## config.mk

```make
export PLATFORM = ihp-sg13g2
export DESIGN_NAME = pb_event_arbiter_flat
export DESIGN_NICKNAME = d
export VERILOG_FILES = /design/src/rtl/pb_evt_pkg.sv /design/src/rtl/pb_event_arbiter_if.sv /design/src/rtl/pb_rise_sync.sv /design/src/rtl/pb_event_arbiter.sv /design/src/flat_wrapper.sv
export SDC_FILE = /design/constraint.sdc
export NUM_CORES = 1
export LEC_CHECK = 0
export ABC_AREA = 1
export BUFFER_PORTS_ARGS = -buffer_cell sg13g2_buf_2
export CORE_MARGIN = 20
export CORE_UTILIZATION = 45
export DETAILED_ROUTE_END_ITERATION = 10
export PLACE_DENSITY = 0.76
export REMOVE_ABC_BUFFERS = 1
export SYNTH_ARGS = -nofsm -noshare
export SYNTH_HDL_FRONTEND = slang
export SYNTH_HIERARCHICAL = 1
export SYNTH_SLANG_ARGS = --single-unit
```

## constraint.sdc

```tcl
create_clock -name clk -period 1.2 [get_ports clk]
set_clock_uncertainty 0.1 [all_clocks]
set_input_delay 0.12 -clock clk [delete_from_list [all_inputs] [get_ports clk]]
set_output_delay 0.12 -clock clk [all_outputs]
set_load 0.01 [all_outputs]
```

## src/rtl/pb_evt_pkg.sv

```systemverilog
// Shared types and helpers for the push-button event arbiter.
package pb_evt_pkg;

    typedef enum logic {
        IDLE  = 1'b0,
        OFFER = 1'b1
    } state_t;

    localparam int MAX_PB  = 16;
    localparam int MAX_IDW = $clog2(MAX_PB);

    // Round-robin pick: first set bit at or above ptr, wrapping at MAX_PB.
    // Callers zero-extend narrower pend vectors, so the unused upper bits
    // never win and the wrap behaves as if it were at the real channel count.
    function automatic logic [MAX_IDW-1:0] next_rr(
        input logic [MAX_PB-1:0]  pend,
        input logic [MAX_IDW-1:0] ptr
    );
        logic [MAX_IDW-1:0] idx;
        logic [MAX_IDW-1:0] grant;
        logic               found;
        grant = ptr;
        found = 1'b0;
        for (int k = 0; k < MAX_PB; k++) begin
            idx = ptr + MAX_IDW'(k);
            if (!found && pend[idx]) begin
                grant = idx;
                found = 1'b1;
            end
        end
        return grant;
    endfunction

endpackage

```

## src/rtl/pb_event_arbiter_if.sv

```systemverilog
// Event handshake and status bundle between the arbiter and its consumer.
interface pb_event_arbiter_if #(
    parameter int NUM_PB = 4
);
    localparam int IDW = $clog2(NUM_PB);

    logic              evt_vld;
    logic              evt_rdy;
    logic [IDW-1:0]    evt_id;
    logic [NUM_PB-1:0] pend;
    logic [NUM_PB-1:0] ovf;
    logic              ovf_clr;

    modport master (
        output evt_vld, evt_id, pend, ovf,
        input  evt_rdy, ovf_clr
    );

    modport slave (
        input  evt_vld, evt_id, pend, ovf,
        output evt_rdy, ovf_clr
    );

endinterface

```

## src/rtl/pb_rise_sync.sv

```systemverilog
// Three-flop synchronizer for one raw button pin with rising-edge detect.
module pb_rise_sync (
    input  logic clk,
    input  logic rst,
    input  logic sig,
    output logic rise
);
    logic s1;
    logic s2;
    logic s3;

    // s1/s2 resolve metastability; s3 is the delayed copy used for edge detect.
    always_ff @(posedge clk or posedge rst) begin
        if (rst) begin
            s1 <= 1'b0;
            s2 <= 1'b0;
            s3 <= 1'b0;
        end else begin
            s1 <= sig;
            s2 <= s1;
            s3 <= s2;
        end
    end

    assign rise = s2 & ~s3;

endmodule

```

## src/rtl/pb_event_arbiter.sv

```systemverilog
// Collects debounced button rises and offers them round-robin on a
// valid/ready handshake.
//
//   state | meaning
//   ------+-----------------------------------------------------------
//   IDLE  | nothing offered; grant the next pending channel if any
//   OFFER | evt_vld high, evt_id frozen until the consumer takes it
module pb_event_arbiter
    import pb_evt_pkg::*;
#(
    parameter int NUM_PB      = 4,
    parameter int LOCKOUT_CYC = 16
) (
    input  logic              clk,
    input  logic              rst,
    input  logic [NUM_PB-1:0] pb_in,
    pb_event_arbiter_if.master bus
);
    localparam int IDW = $clog2(NUM_PB);
    localparam int LW  = (LOCKOUT_CYC > 0) ? $clog2(LOCKOUT_CYC + 1) : 1;

    state_t            state;
    state_t            state_nxt;
    logic [IDW-1:0]    evt_id_q;
    logic [IDW-1:0]    evt_id_nxt;
    logic [IDW-1:0]    ptr_q;
    logic [IDW-1:0]    ptr_nxt;
    logic [IDW-1:0]    grant;
    logic [NUM_PB-1:0] rise;
    logic [NUM_PB-1:0] accept;
    logic [NUM_PB-1:0] hs_vec;
    logic [NUM_PB-1:0] pend_q;
    logic [NUM_PB-1:0] ovf_q;
    logic [NUM_PB-1:0] pend_nxt;
    logic [NUM_PB-1:0] ovf_nxt;
    logic              hs;

    for (genvar i = 0; i < NUM_PB; i++) begin : g_ch
        logic [LW-1:0] lock_cnt;

        pb_rise_sync u_sync (
            .clk  (clk),
            .rst  (rst),
            .sig  (pb_in[i]),
            .rise (rise[i])
        );

        assign accept[i] = rise[i] & (lock_cnt == '0);

        // Lockout down-counter: reloaded only by an accepted rise, so
        // bounces inside the window neither register nor extend it.
        always_ff @(posedge clk or posedge rst) begin
            if (rst) begin
                lock_cnt <= '0;
            end else if (accept[i]) begin
                lock_cnt <= LW'(LOCKOUT_CYC);
            end else if (lock_cnt != '0) begin
                lock_cnt <= lock_cnt - LW'(1);
            end
        end
    end

    assign hs    = (state == OFFER) & bus.evt_rdy;
    assign grant = IDW'(next_rr(MAX_PB'(pend_q), MAX_IDW'(ptr_q)));

    // Decode the handshake to a one-hot channel vector.
    always_comb begin
        hs_vec = '0;
        for (int i = 0; i < NUM_PB; i++) begin
            hs_vec[i] = hs & (evt_id_q == IDW'(i));
        end
    end

    // A fresh rise on a channel being handshaken re-arms it without overflow.
    assign pend_nxt = accept | (pend_q & ~hs_vec);
    assign ovf_nxt  = bus.ovf_clr ? '0 : (ovf_q | (accept & pend_q & ~hs_vec));

    // Pending and sticky overflow flags.
    always_ff @(posedge clk or posedge rst) begin
        if (rst) begin
            pend_q <= '0;
            ovf_q  <= '0;
        end else begin
            pend_q <= pend_nxt;
            ovf_q  <= ovf_nxt;
        end
    end

    // FSM state, latched grant and round-robin pointer.
    always_ff @(posedge clk or posedge rst) begin
        if (rst) begin
            state    <= IDLE;
            evt_id_q <= '0;
            ptr_q    <= '0;
        end else begin
            state    <= state_nxt;
            evt_id_q <= evt_id_nxt;
            ptr_q    <= ptr_nxt;
        end
    end

    // Next-state logic; the grant is only sampled on IDLE->OFFER so the
    // offered id stays put while other channels come and go.
    always_comb begin
        state_nxt  = state;
        evt_id_nxt = evt_id_q;
        ptr_nxt    = ptr_q;
        case (state)
            IDLE: begin
                if (|pend_q) begin
                    state_nxt  = OFFER;
                    evt_id_nxt = grant;
                end
            end
            OFFER: begin
                if (bus.evt_rdy) begin
                    state_nxt = IDLE;
                    ptr_nxt   = (evt_id_q == IDW'(NUM_PB - 1)) ? '0 : evt_id_q + IDW'(1);
                end
            end
            default: state_nxt = IDLE;
        endcase
    end

    assign bus.evt_vld = (state == OFFER);
    assign bus.evt_id  = evt_id_q;
    assign bus.pend    = pend_q;
    assign bus.ovf     = ovf_q;

endmodule

```

## src/flat_wrapper.sv

```systemverilog
// flat-port wrapper written by rule: the top's interface ports become plain ports
module pb_event_arbiter_flat import pb_evt_pkg::*;
#(
    parameter int NUM_PB      = 4,
    parameter int LOCKOUT_CYC = 16
)
  (clk, rst, pb_in, bus_evt_vld, bus_evt_id, bus_pend, bus_ovf, bus_evt_rdy, bus_ovf_clr);
  pb_event_arbiter_if #(.NUM_PB(NUM_PB)) bus_i ();
  input  logic clk;
  input  logic rst;
  input  logic [NUM_PB-1:0] pb_in;
  output wire logic [$bits(bus_i.evt_vld)-1:0] bus_evt_vld;
  output wire logic [$bits(bus_i.evt_id)-1:0] bus_evt_id;
  output wire logic [$bits(bus_i.pend)-1:0] bus_pend;
  output wire logic [$bits(bus_i.ovf)-1:0] bus_ovf;
  input wire logic [$bits(bus_i.evt_rdy)-1:0] bus_evt_rdy;
  input wire logic [$bits(bus_i.ovf_clr)-1:0] bus_ovf_clr;
  assign bus_evt_vld = bus_i.evt_vld;
  assign bus_evt_id = bus_i.evt_id;
  assign bus_pend = bus_i.pend;
  assign bus_ovf = bus_i.ovf;
  assign bus_i.evt_rdy = bus_evt_rdy;
  assign bus_i.ovf_clr = bus_ovf_clr;
  pb_event_arbiter #(.NUM_PB(NUM_PB), .LOCKOUT_CYC(LOCKOUT_CYC)) u_core (.clk(clk), .rst(rst), .pb_in(pb_in), .bus(bus_i));
endmodule
```

==> impl_metrics.py, run 1 <==
metrics = {
    "status": {
        "outcome": "finished, violations left",
        "violations": "negative setup slack",
    },
    "floorplanning": {
        "die_x_um": 131,
        "tap_cells": 0,
        "core_area_mm2": 0.00785,
        "dieArea_mm2": 0.0171,
        "start_util_pct": 47.2,
        "fp.dieH_um": 131,
        "io-pin-count": 19,
        "fp-row-count": 23,
    },
    "place": {
        "numPortBuffers": 18,
        "hpwlAfterDp_mm": 4.02,
        "pre_cts_ws_ps": -80.9,
        "gp_congestion": 0.511,
    },
    "clocking": {
        "cts_root_buffer": "buf_4",
        "cts_tree": "built",
        "cts_sinks": 45,
        "insertion_delay_ps": 230,
        "clockBufferDepth": 2,
        "numCtsBuffers": 9,
        "clkTransAtPathRegs_ps": 50,
        "h-tree-depth": 3,
    },
    "worst_setup_path": {
        "startpoint": "u_core/ptr_q[0]",
        "timing.rr.end": "u_core/bus.evt_id[0]",
        "cp_data_required_time_ps": 1210,
        "rr_worst_depth": 10,
        "critPathKind": "reg2reg",
        "start_kind": "flip-flop",
        "endpoint_kind": "flip-flop",
        "rrSetupSlack_ps": -40,
        "crit_fanout": 6,
        "r2r-start": "u_core/ptr_q[0]",
        "crit_arrival_ps": 1250,
    },
    "route": {
        "wirelength_mm": 5.22,
        "wl_per_cell_um": 18.5,
        "dr.pass1.iters": 4,
        "first_iter_violations": 68,
        "ant_nets": 0,
        "route.detailed.drc": 0,
        "num_vias": 1498,
        "via_per_inst": 5.31,
    },
    "layout": {
        "syn2layout_area_growth_pct": 16.5,
        "drive_gt1_share_pct": 21.3,
        "nets": 289,
        "final_common_cell": "dfrbpq_1",
        "antenna_cells": 0,
        "final_cell_mix": "dfrbpq_1, inv_1, nand2_1",
    },
    "pwr": {
        "powerDensity_mw_per_mm2": 1180,
        "ir_drop_v": 0.00666,
        "leakagePower_nw": 242,
    },
    "global_routing": {
        "grt_pass1_wl_mm": 8.78,
        "antenna_found_initial": 0,
        "grt_overflow": 0,
        "grt_pass1_vias": 1628,
        "grt_usage_pct": 4.56,
        "grt_max_degree": 9,
    },
    "min_path": {
        "hp-class": "in2async",
    },
    "sta": {
        "setup_violations": 2,
        "clock.fmax_ghz": 0.808,
        "fin_ws_ps": -37.2,
        "drv_slew": 0,
        "hold_viol": 0,
        "rsz0062_at_grt": "yes",
        "drv_fanout": 0,
        "max_slew_margin_pct": 92.5,
        "finalCritPeriodShare_pct": 103,
        "layout_min_cycle_time_ps": 1240,
        "tightest_slew_ps": 188,
        "holdWs_ps": 79.7,
    },
    "synth": {
        "syn-instance-count": 220,
        "syn_area_mm2": 0.00370,
        "yosysSeqAreaShare_pct": 59.6,
        "ys.warnings.count": 8,
        "synth.top_cell.area_share_pct": 59.6,
        "ys_ff_latch": 45,
        "yosysTopAreaCell": "dfrbpq_1",
        "yosys-top-cells-area": "dfrbpq_1, nand2_1, inv_1",
        "synth.avg_cell_area_um2": 16.8,
        "synth_cell_types": 24,
    },
    "flow_run": {
        "maxCapViolCount": 0,
    },
}
==> critical path: stages (launching register included) <==
cell and delay (ps):
dfrbpq_2 220, buf_8 90, buf_1 80, nand2_1 90, nand3_1 100, nand3_1 120, nor3_2 110, nand2_1 70
nand2_1 40, nand3_1 70, nand2_1 40
==> state kept, by name, summed over array words and instances (netlist names) <==
name,count
u_core/ptr_q,2
u_core/bus.pend,4
u_core/bus.evt_vld,1
u_core/g_ch.u_sync/s1,4
u_core/g_ch.u_sync/s2,4
u_core/g_ch.lock_cnt,20
u_core/bus.evt_id,2
u_core/g_ch.u_sync/s3,4
u_core/bus.ovf,4
==> cells by family (layout without fill, tap and decap cells) <==
| family | Yosys count | in the layout | share of synthesized area [%] |
|---|---|---|---|
| compound gates | 27 | 27 | 7.40 |
| xor+xnor | 6 | 6 | 2.35 |
| buf+inv | 48 | 110 | 8.92 |
| flops | 45 | 45 | 59.6 |
| simple gates | 94 | 94 | 21.8 |
==> cells in the mapped netlist (all sizes together) <==
master	n
a21o	6
a21oi	14
a221oi	1
a22oi	1
buf	2
dfrbpq	45
inv	46
nand2	41
nand2b	4
nand3	10
nand3b	5
nor2	27
nor2b	1
nor3	5
nor4	1
o21ai	5
xnor2	5
xor2	1
==> through the flow <==
stage	cells	power, mW	cell area (um^2)	utilization (%)	TNS, ps
2_1_floorplan	218	3.94	3630	-	-89.7
3_3_place_gp	260	4.39	4010	51.1	-88.9
3_5_place_dp	260	4.44	4010	51.1	-156
4_1_cts	280	5.09	4280	54.6	-82.6
5_1_grt	282	5.40	4310	54.9	-308
6_report	282	5.09	4310	54.9	-69.1
==> repair_timing <==
item | in CTS | in global routing
gates resized for setup | 4 | 6
endpoints found under the hold margin | 9 | 0
pin swaps | 1 | 1
gates cloned | 0 | 0
setup buffers | 2 | 2
endpoints found under the setup margin | 2 | 4
hold buffers | 6 | 0
==> layer usage <==
metal | wire [um] | GRT usage, % | vias to the layer above
Metal1 | - | - | 840
Metal2 | 2880 | 11.0 | 652
Metal3 | 2320 | 7.62 | 6
Metal4 | 20 | 0 | 0
Metal5 | 0 | 0 | -
==> report_power, final <==
part	total, mW	switching, mW	internal (mW)
Combinational	1.55	0.825	0.729
Clock	0.596	0.313	0.283
Sequential	2.94	0.229	2.71
Total	5.09	1.37	3.73
==> layout make-up <==
class	instances	area [um^2]
Clock inverter	3	16.3
Inverter	46	265
Sequential cell	45	2210
Timing Repair Buffer	52	506
Clock buffer	9	131
Fill cell	442	3530
Multi-Input combinational cell	127	1180
==> worst max-delay path by stage <==
stage | end | slack (ps) | cells after the start
final | u_core/bus.evt_id[0] | -40 | 10
after global routing | u_core/bus.evt_id[1] | -140 | 14
after CTS | u_core/bus.evt_id[1] | -40 | 13
after detailed placement | u_core/bus.evt_id[0] | -80 | 11
after global placement | u_core/bus.evt_id[0] | -50 | 11
after floorplan | u_core/bus.evt_id[0] | -50 | 12
No activity file was read; power rests on OpenSTA's default activity.
==> inputs of run 2 (changes only) <==
--- a/config.mk
+++ b/config.mk
@@ -10,7 +10,8 @@
 export CORE_MARGIN = 20
 export CORE_UTILIZATION = 45
 export DETAILED_ROUTE_END_ITERATION = 10
-export PLACE_DENSITY = 0.76
+export GPL_ROUTABILITY_DRIVEN = 0
+export PLACE_DENSITY = 0.73
 export REMOVE_ABC_BUFFERS = 1
 export SYNTH_ARGS = -nofsm -noshare
 export SYNTH_HDL_FRONTEND = slang
==> constraint.sdc (replaced) <==
create_clock -name clk -period 1.5 [get_ports clk]
set_clock_uncertainty 0.1 [all_clocks]
set_input_delay 0.15 -clock clk [delete_from_list [all_inputs] [get_ports clk]]
set_output_delay 0.15 -clock clk [all_outputs]
set_load 0.01 [all_outputs]
==> run 2 against run 1 <==
Against the previous run:
- the run now ends clean
- fmax fell by 7.8%
- combinational power is 32% lower
- power down 23%
- core utilization fell by 2.8 points
- critical path depth is the same
- global-route usage down 0.42 points
- count of clock-buffer cells in the layout is the same
- critical endpoint is now u_core/bus.evt_id[1]
==> impl_metrics.py, run 2 (synthesis gave the netlist of run 1 again) <==
metrics = {
    "status": {
        "outcome": "finished clean",
    },
    "clocking": {
        "numCtsBuffers": 9,
        "cts_sinks": 45,
        "insertion_delay_ps": 220,
        "clockBufferDepth": 2,
        "cts_root_buffer": "buf_4",
        "clkTransAtPathRegs_ps": 40,
        "h-tree-depth": 3,
        "cts_tree": "built",
    },
    "worst_setup_path": {
        "cp_data_required_time_ps": 1510,
        "crit_top_cell": "nand2_2",
        "crit_fanout": 8,
        "cp_slowest_cell": "dfrbpq_1",
        "path_cells": "xor2_1 > nand2_2 > nand2_2 > nand3_1 > nand3_1 > buf_1 > a221oi_1 > nor2_1 > nand2_2 > nand2_2",
        "endpoint_kind": "flip-flop",
        "start_kind": "flip-flop",
        "critPathMaxStageDelay_ps": 280,
        "path_buf_inv": 1,
        "crit_family": "simple AND/OR/NAND/NOR gates",
        "critPathKind": "reg2reg",
        "crit_arrival_ps": 1350,
    },
    "global_routing": {
        "grt_pass1_wl_mm": 8.11,
        "grt_overflow": 0,
        "antenna_found_initial": 0,
        "grt_max_degree": 9,
        "grt_usage_pct": 4.13,
        "grt_pass1_vias": 1441,
    },
    "route": {
        "highest_layer": "Metal4",
        "wirelength_metal2_mm": 2.71,
        "metal4WireLength_um": 45,
        "via_per_inst": 5.30,
        "num_vias": 1384,
        "dr_wl_metal3_mm": 2.05,
        "dr.pass1.iters": 4,
        "first_iter_violations": 32,
        "wl_per_cell_um": 18.4,
        "wirelength_mm": 4.80,
        "route.detailed.drc": 0,
        "ant_nets": 0,
    },
    "floorplanning": {
        "io-pin-count": 19,
        "fp.dieH_um": 131,
        "tap_cells": 0,
        "fp-row-count": 23,
        "core_area_mm2": 0.00785,
        "dieArea_mm2": 0.0171,
        "die_x_um": 131,
        "start_util_pct": 47.2,
    },
    "layout": {
        "antenna_cells": 0,
        "final_cell_mix": "dfrbpq_1, inv_1, nand2_1",
        "final_common_cell": "dfrbpq_1",
        "layout.cells.non_filler": 261,
        "syn2layout_area_growth_pct": 10.6,
        "nets": 268,
        "largest_reg_flops": 20,
        "final_cell_area_mm2": 0.00410,
        "regMostFlops": "u_core/g_ch.lock_cnt",
        "drive_gt1_share_pct": 18.8,
        "n_fill_cell": 442,
    },
    "min_path": {
        "hp-class": "reg2reg",
    },
    "sta": {
        "hold_viol": 0,
        "tightest_slew_ps": 225,
        "drv_fanout": 0,
        "max_slew_margin_pct": 91.0,
        "holdWs_ps": 95.9,
        "rsz0062_at_grt": "no",
        "drv_slew": 0,
        "finalCritPeriodShare_pct": 89.5,
        "layout_min_cycle_time_ps": 1340,
        "clock.fmax_ghz": 0.745,
        "setup_violations": 0,
        "setup-tns-final_ps": 0,
    },
    "place": {
        "placed_area_mm2": 0.00384,
        "hpwlAfterDp_mm": 3.75,
        "dp_cells": 242,
        "numPortBuffers": 18,
    },
    "pwr": {
        "ir_drop_v": 0.00708,
        "leakagePower_nw": 254,
        "powerDensity_mw_per_mm2": 952,
        "total_power_mw": 3.90,
    },
    "flow_run": {
        "maxCapViolCount": 0,
    },
}
[run 2: where the power goes]
group / total [mW] / switching [mW] / internal [mW]
Clock: 0.471 / 0.245 / 0.226
Combinational: 1.05 / 0.575 / 0.480
Sequential: 2.37 / 0.204 / 2.17
[run 2: metrics by stage]
stage	setup WS, ps	util (%)
finish	158	52.2
global route	15.2	52.2
CTS	88.9	52.1
detailed placement	104	48.9
global placement	118	48.9
floorplan	254	-
[run 2: worst reg2reg max path, stage delays in order (launching register included)]
cell and delay, ps:
dfrbpq_1 280, xor2_1 210, nand2_2 70, nand2_2 40
nand3_1 130, nand3_1 90, buf_1 80, a221oi_1 40
nor2_1 100, nand2_2 70, nand2_2 30
[run 2: final timing paths]
| check | start | to | slack [ps] | depth (start not counted) |
|---|---|---|---|---|
| setup reg to reg | u_core/ptr_q[1] | u_core/bus.evt_id[1] | 160 | 10 |
| setup / recovery | u_core/ptr_q[1] | u_core/bus.evt_id[1] | 160 | 10 |
| hold / removal | u_core/g_ch[1].u_sync/s1 | u_core/g_ch[1].u_sync/s2 | 100 | 0 |
| max in group asynchronous | rst | u_core/g_ch[2].lock_cnt[4] | 840 | 3 |
| min in group asynchronous | rst | u_core/g_ch[0].u_sync/s3 | 110 | 2 |
| hold reg to reg | u_core/g_ch[1].u_sync/s1 | u_core/g_ch[1].u_sync/s2 | 100 | 0 |
[run 2: metal layers]
metal,up-vias,track usage (%)
Metal5,-,0
Metal4,0,0
Metal3,14,6.54
Metal2,571,10.5
Metal1,799,-
[run 2: final cells by class]
type / instances / area (um^2) / area share, %
inverters: 46 / 261 / 6.38
clock buffers: 9 / 131 / 3.19
flip-flops and latches: 45 / 2210 / 53.9
repair buffers: 31 / 314 / 7.67
clock inverters: 3 / 16.3 / 0.399
multi-input cells: 127 / 1170 / 28.5
[run 2: what timing repair did]
action | in CTS | in global routing
hold buffers | 6 | 0
resized for setup | 0 | 2
hold endpoints to repair | 9 | 0
setup buffers | 0 | 1
endpoints found under the setup margin | 0 | 2
==> inputs of run 3 (changes only) <==
--- a/config.mk
+++ b/config.mk
@@ -13,6 +13,7 @@
 export GPL_ROUTABILITY_DRIVEN = 0
 export PLACE_DENSITY = 0.73
 export REMOVE_ABC_BUFFERS = 1
+export SETUP_SLACK_MARGIN = 0.3
 export SYNTH_ARGS = -nofsm -noshare
 export SYNTH_HDL_FRONTEND = slang
 export SYNTH_HIERARCHICAL = 1
==> constraint.sdc (replaced) <==
create_clock -name clk -period 1.5 [get_ports clk]
set_clock_uncertainty 0.1 [all_clocks]
set_input_delay 0.3 -clock clk [delete_from_list [all_inputs] [get_ports clk]]
set_output_delay 0.3 -clock clk [all_outputs]
set_load 0.01 [all_outputs]
==> run 3 against run 2 <==
Against the previous run:
- flip-flop and latch count stayed put
- die area stayed put
- register-to-register slack better by 40 ps
- final cell count is 0.77% higher
- clock power hardly changed
- critical path depth is 1 higher
- setup slack better by 42 ps
- fmax is 3.2% higher
- power is 3.0% higher
- sequential power hardly changed
- via count hardly changed
==> impl_metrics.py, run 3 (synthesis gave the netlist of run 1 again) <==
metrics = {
    "status": {
        "outcome": "finished clean",
    },
    "clocking": {
        "cts_tree": "built",
        "cts_root_buffer": "buf_4",
        "clockBufferDepth": 2,
        "cts_sinks": 45,
        "h-tree-depth": 3,
        "clkTransAtPathRegs_ps": 50,
        "numCtsBuffers": 9,
        "cts_hold_buf": 0,
        "insertion_delay_ps": 220,
    },
    "worst_setup_path": {
        "path_buf_inv": 2,
        "cp_slowest_cell": "dfrbpq_2",
        "endpoint_kind": "flip-flop",
        "crit_arrival_ps": 1310,
        "crit_family": "simple AND/OR/NAND/NOR gates",
        "critPathMaxStageDelay_ps": 220,
        "worst-path-stages": 11,
        "start_kind": "flip-flop",
        "rr_worst_depth": 11,
        "cp_data_required_time_ps": 1510,
        "crit_fanout": 5,
        "path_cells": "buf_1 > xor2_1 > nand2_2 > nand2_2 > nand3_1 > nand3_1 > buf_1 > a221oi_1 > nor2_1 > nand2_2 > nand2_2",
        "crit_top_cell": "nand2_2",
        "critPathKind": "reg2reg",
    },
    "layout": {
        "syn2layout_area_growth_pct": 11.0,
        "nets": 270,
        "n_fill_cell": 443,
        "drive_gt1_share_pct": 23.2,
        "final_cell_area_mm2": 0.00411,
        "final_cell_mix": "inv_1, dfrbpq_1, nand2_1",
        "largest_reg_flops": 20,
        "antenna_cells": 0,
        "final_common_cell": "inv_1",
        "regMostFlops": "u_core/g_ch.lock_cnt",
    },
    "global_routing": {
        "antenna_found_initial": 0,
        "grt_max_degree": 9,
        "metal2_usage_pct": 10.6,
        "grt_pass1_vias": 1481,
        "grt.busiest_layer": "Metal2",
        "grt_overflow": 0,
        "grt_use_metal3_pct": 6.81,
        "grtUsagemetal4_pct": 0,
        "grt_usage_pct": 4.23,
        "grt_pass1_wl_mm": 8.31,
    },
    "sta": {
        "rsz0062_at_grt": "yes",
        "drv_slew": 0,
        "max_slew_margin_pct": 91.0,
        "layout_min_cycle_time_ps": 1300,
        "finalCritPeriodShare_pct": 86.7,
        "tightest_slew_ps": 225,
        "drv_fanout": 0,
        "hold_viol": 0,
        "setup-tns-final_ps": 0,
        "clock.fmax_ghz": 0.769,
        "setup_violations": 0,
    },
    "floorplanning": {
        "die_x_um": 131,
        "tap_cells": 0,
        "start_util_pct": 47.2,
        "core_area_mm2": 0.00785,
        "fp-row-count": 23,
        "dieArea_mm2": 0.0171,
        "fp.dieH_um": 131,
        "io-pin-count": 19,
    },
    "route": {
        "route.detailed.drc": 0,
        "first_iter_violations": 34,
        "via_per_inst": 5.27,
        "ant_nets": 0,
        "num_vias": 1385,
        "wl_per_cell_um": 18.4,
        "wirelength_mm": 4.84,
        "dr.pass1.iters": 4,
    },
    "pwr": {
        "leakagePower_nw": 253,
        "total_power_mw": 4.02,
        "ir_drop_v": 0.00865,
        "powerDensity_mw_per_mm2": 977,
    },
    "place": {
        "hpwlAfterDp_mm": 3.75,
        "numPortBuffers": 18,
        "placed_area_mm2": 0.00384,
    },
    "min_path": {
        "min_path_cells": 1,
        "hp-class": "in2reg",
    },
    "flow_run": {
        "maxCapViolCount": 0,
    },
}
-- run 3: cell types whose count changed in the layout (fill, tap and decap cells not counted) --
| cell | before | now |
|---|---|---|
| nand2_1 | 34 | 30 |
| buf_8 | 0 | 1 |
| nor2_1 | 23 | 19 |
| a21oi_1 | 14 | 13 |
| dfrbpq_1 | 44 | 41 |
| dfrbpq_2 | 1 | 4 |
| nand2_2 | 7 | 11 |
| buf_1 | 6 | 14 |
| dlygate4sd3_1 | 6 | 0 |
| nor2_2 | 4 | 8 |
| buf_2 | 19 | 18 |
| a21oi_2 | 0 | 1 |
-- run 3: through the flow --
stage,utilization (%),std cells,hold slack [ps],worst slack [ps]
after floorplan,-,218,83.6,254
after global placement,48.9,242,84.8,118
after detailed placement,48.9,242,84.2,104
after CTS,51.5,260,52.7,225
after global routing,52.4,263,42.0,110
final,52.4,263,63.1,200
-- run 3: metal layers --
layer   vias to the layer above  wire length, um
Metal1                      803                -
Metal2                      571             2750
Metal3                       11             2050
Metal4                        0               33
Metal5                        -                0
-- run 3: final timing paths --
check,from,slack (ps),to
worst min-delay path,pb_in[1],60,u_core/g_ch[1].u_sync/s1
min in group asynchronous,rst,260,u_core/g_ch[0].u_sync/s3
max in group asynchronous,rst,690,u_core/g_ch[2].lock_cnt[4]
worst max-delay path,u_core/ptr_q[0],200,u_core/bus.evt_id[1]
worst max register to register,u_core/ptr_q[0],200,u_core/bus.evt_id[1]
worst min register to register,u_core/g_ch[3].u_sync/s1,90,u_core/g_ch[3].u_sync/s2
-- run 3: what timing repair did --
action                     4_1_cts  5_1_grt
setup buffers                    6        3
gates cloned                     0        0
resized for setup                4       11
pin swaps                        2        7
setup endpoints to repair        2        5
-- run 3: final cells by class --
class | instances | area, um^2 | share of cell area [%]
sequential | 45 | 2210 | 53.8
multi-input combinational | 127 | 1200 | 29.2
timing repair buffer | 33 | 288 | 7.02
inverter | 46 | 261 | 6.36
clock buffer | 9 | 131 | 3.18
clock inverter | 3 | 16.3 | 0.397
-- run 3: worst reg2reg max path, stage delays in order, from the launching register on --
cell and delay (ps):
dfrbpq_2 220, buf_1 90, xor2_1 130, nand2_2 70, nand2_2 40, nand3_1 130
nand3_1 110, buf_1 80, a221oi_1 40, nor2_1 90, nand2_2 70, nand2_2 30
-- run 3: where the power goes --
group          switching, mW  internal, mW
registers              0.204          2.18
clock network          0.245         0.226
logic                  0.621         0.543
total                   1.07          2.95
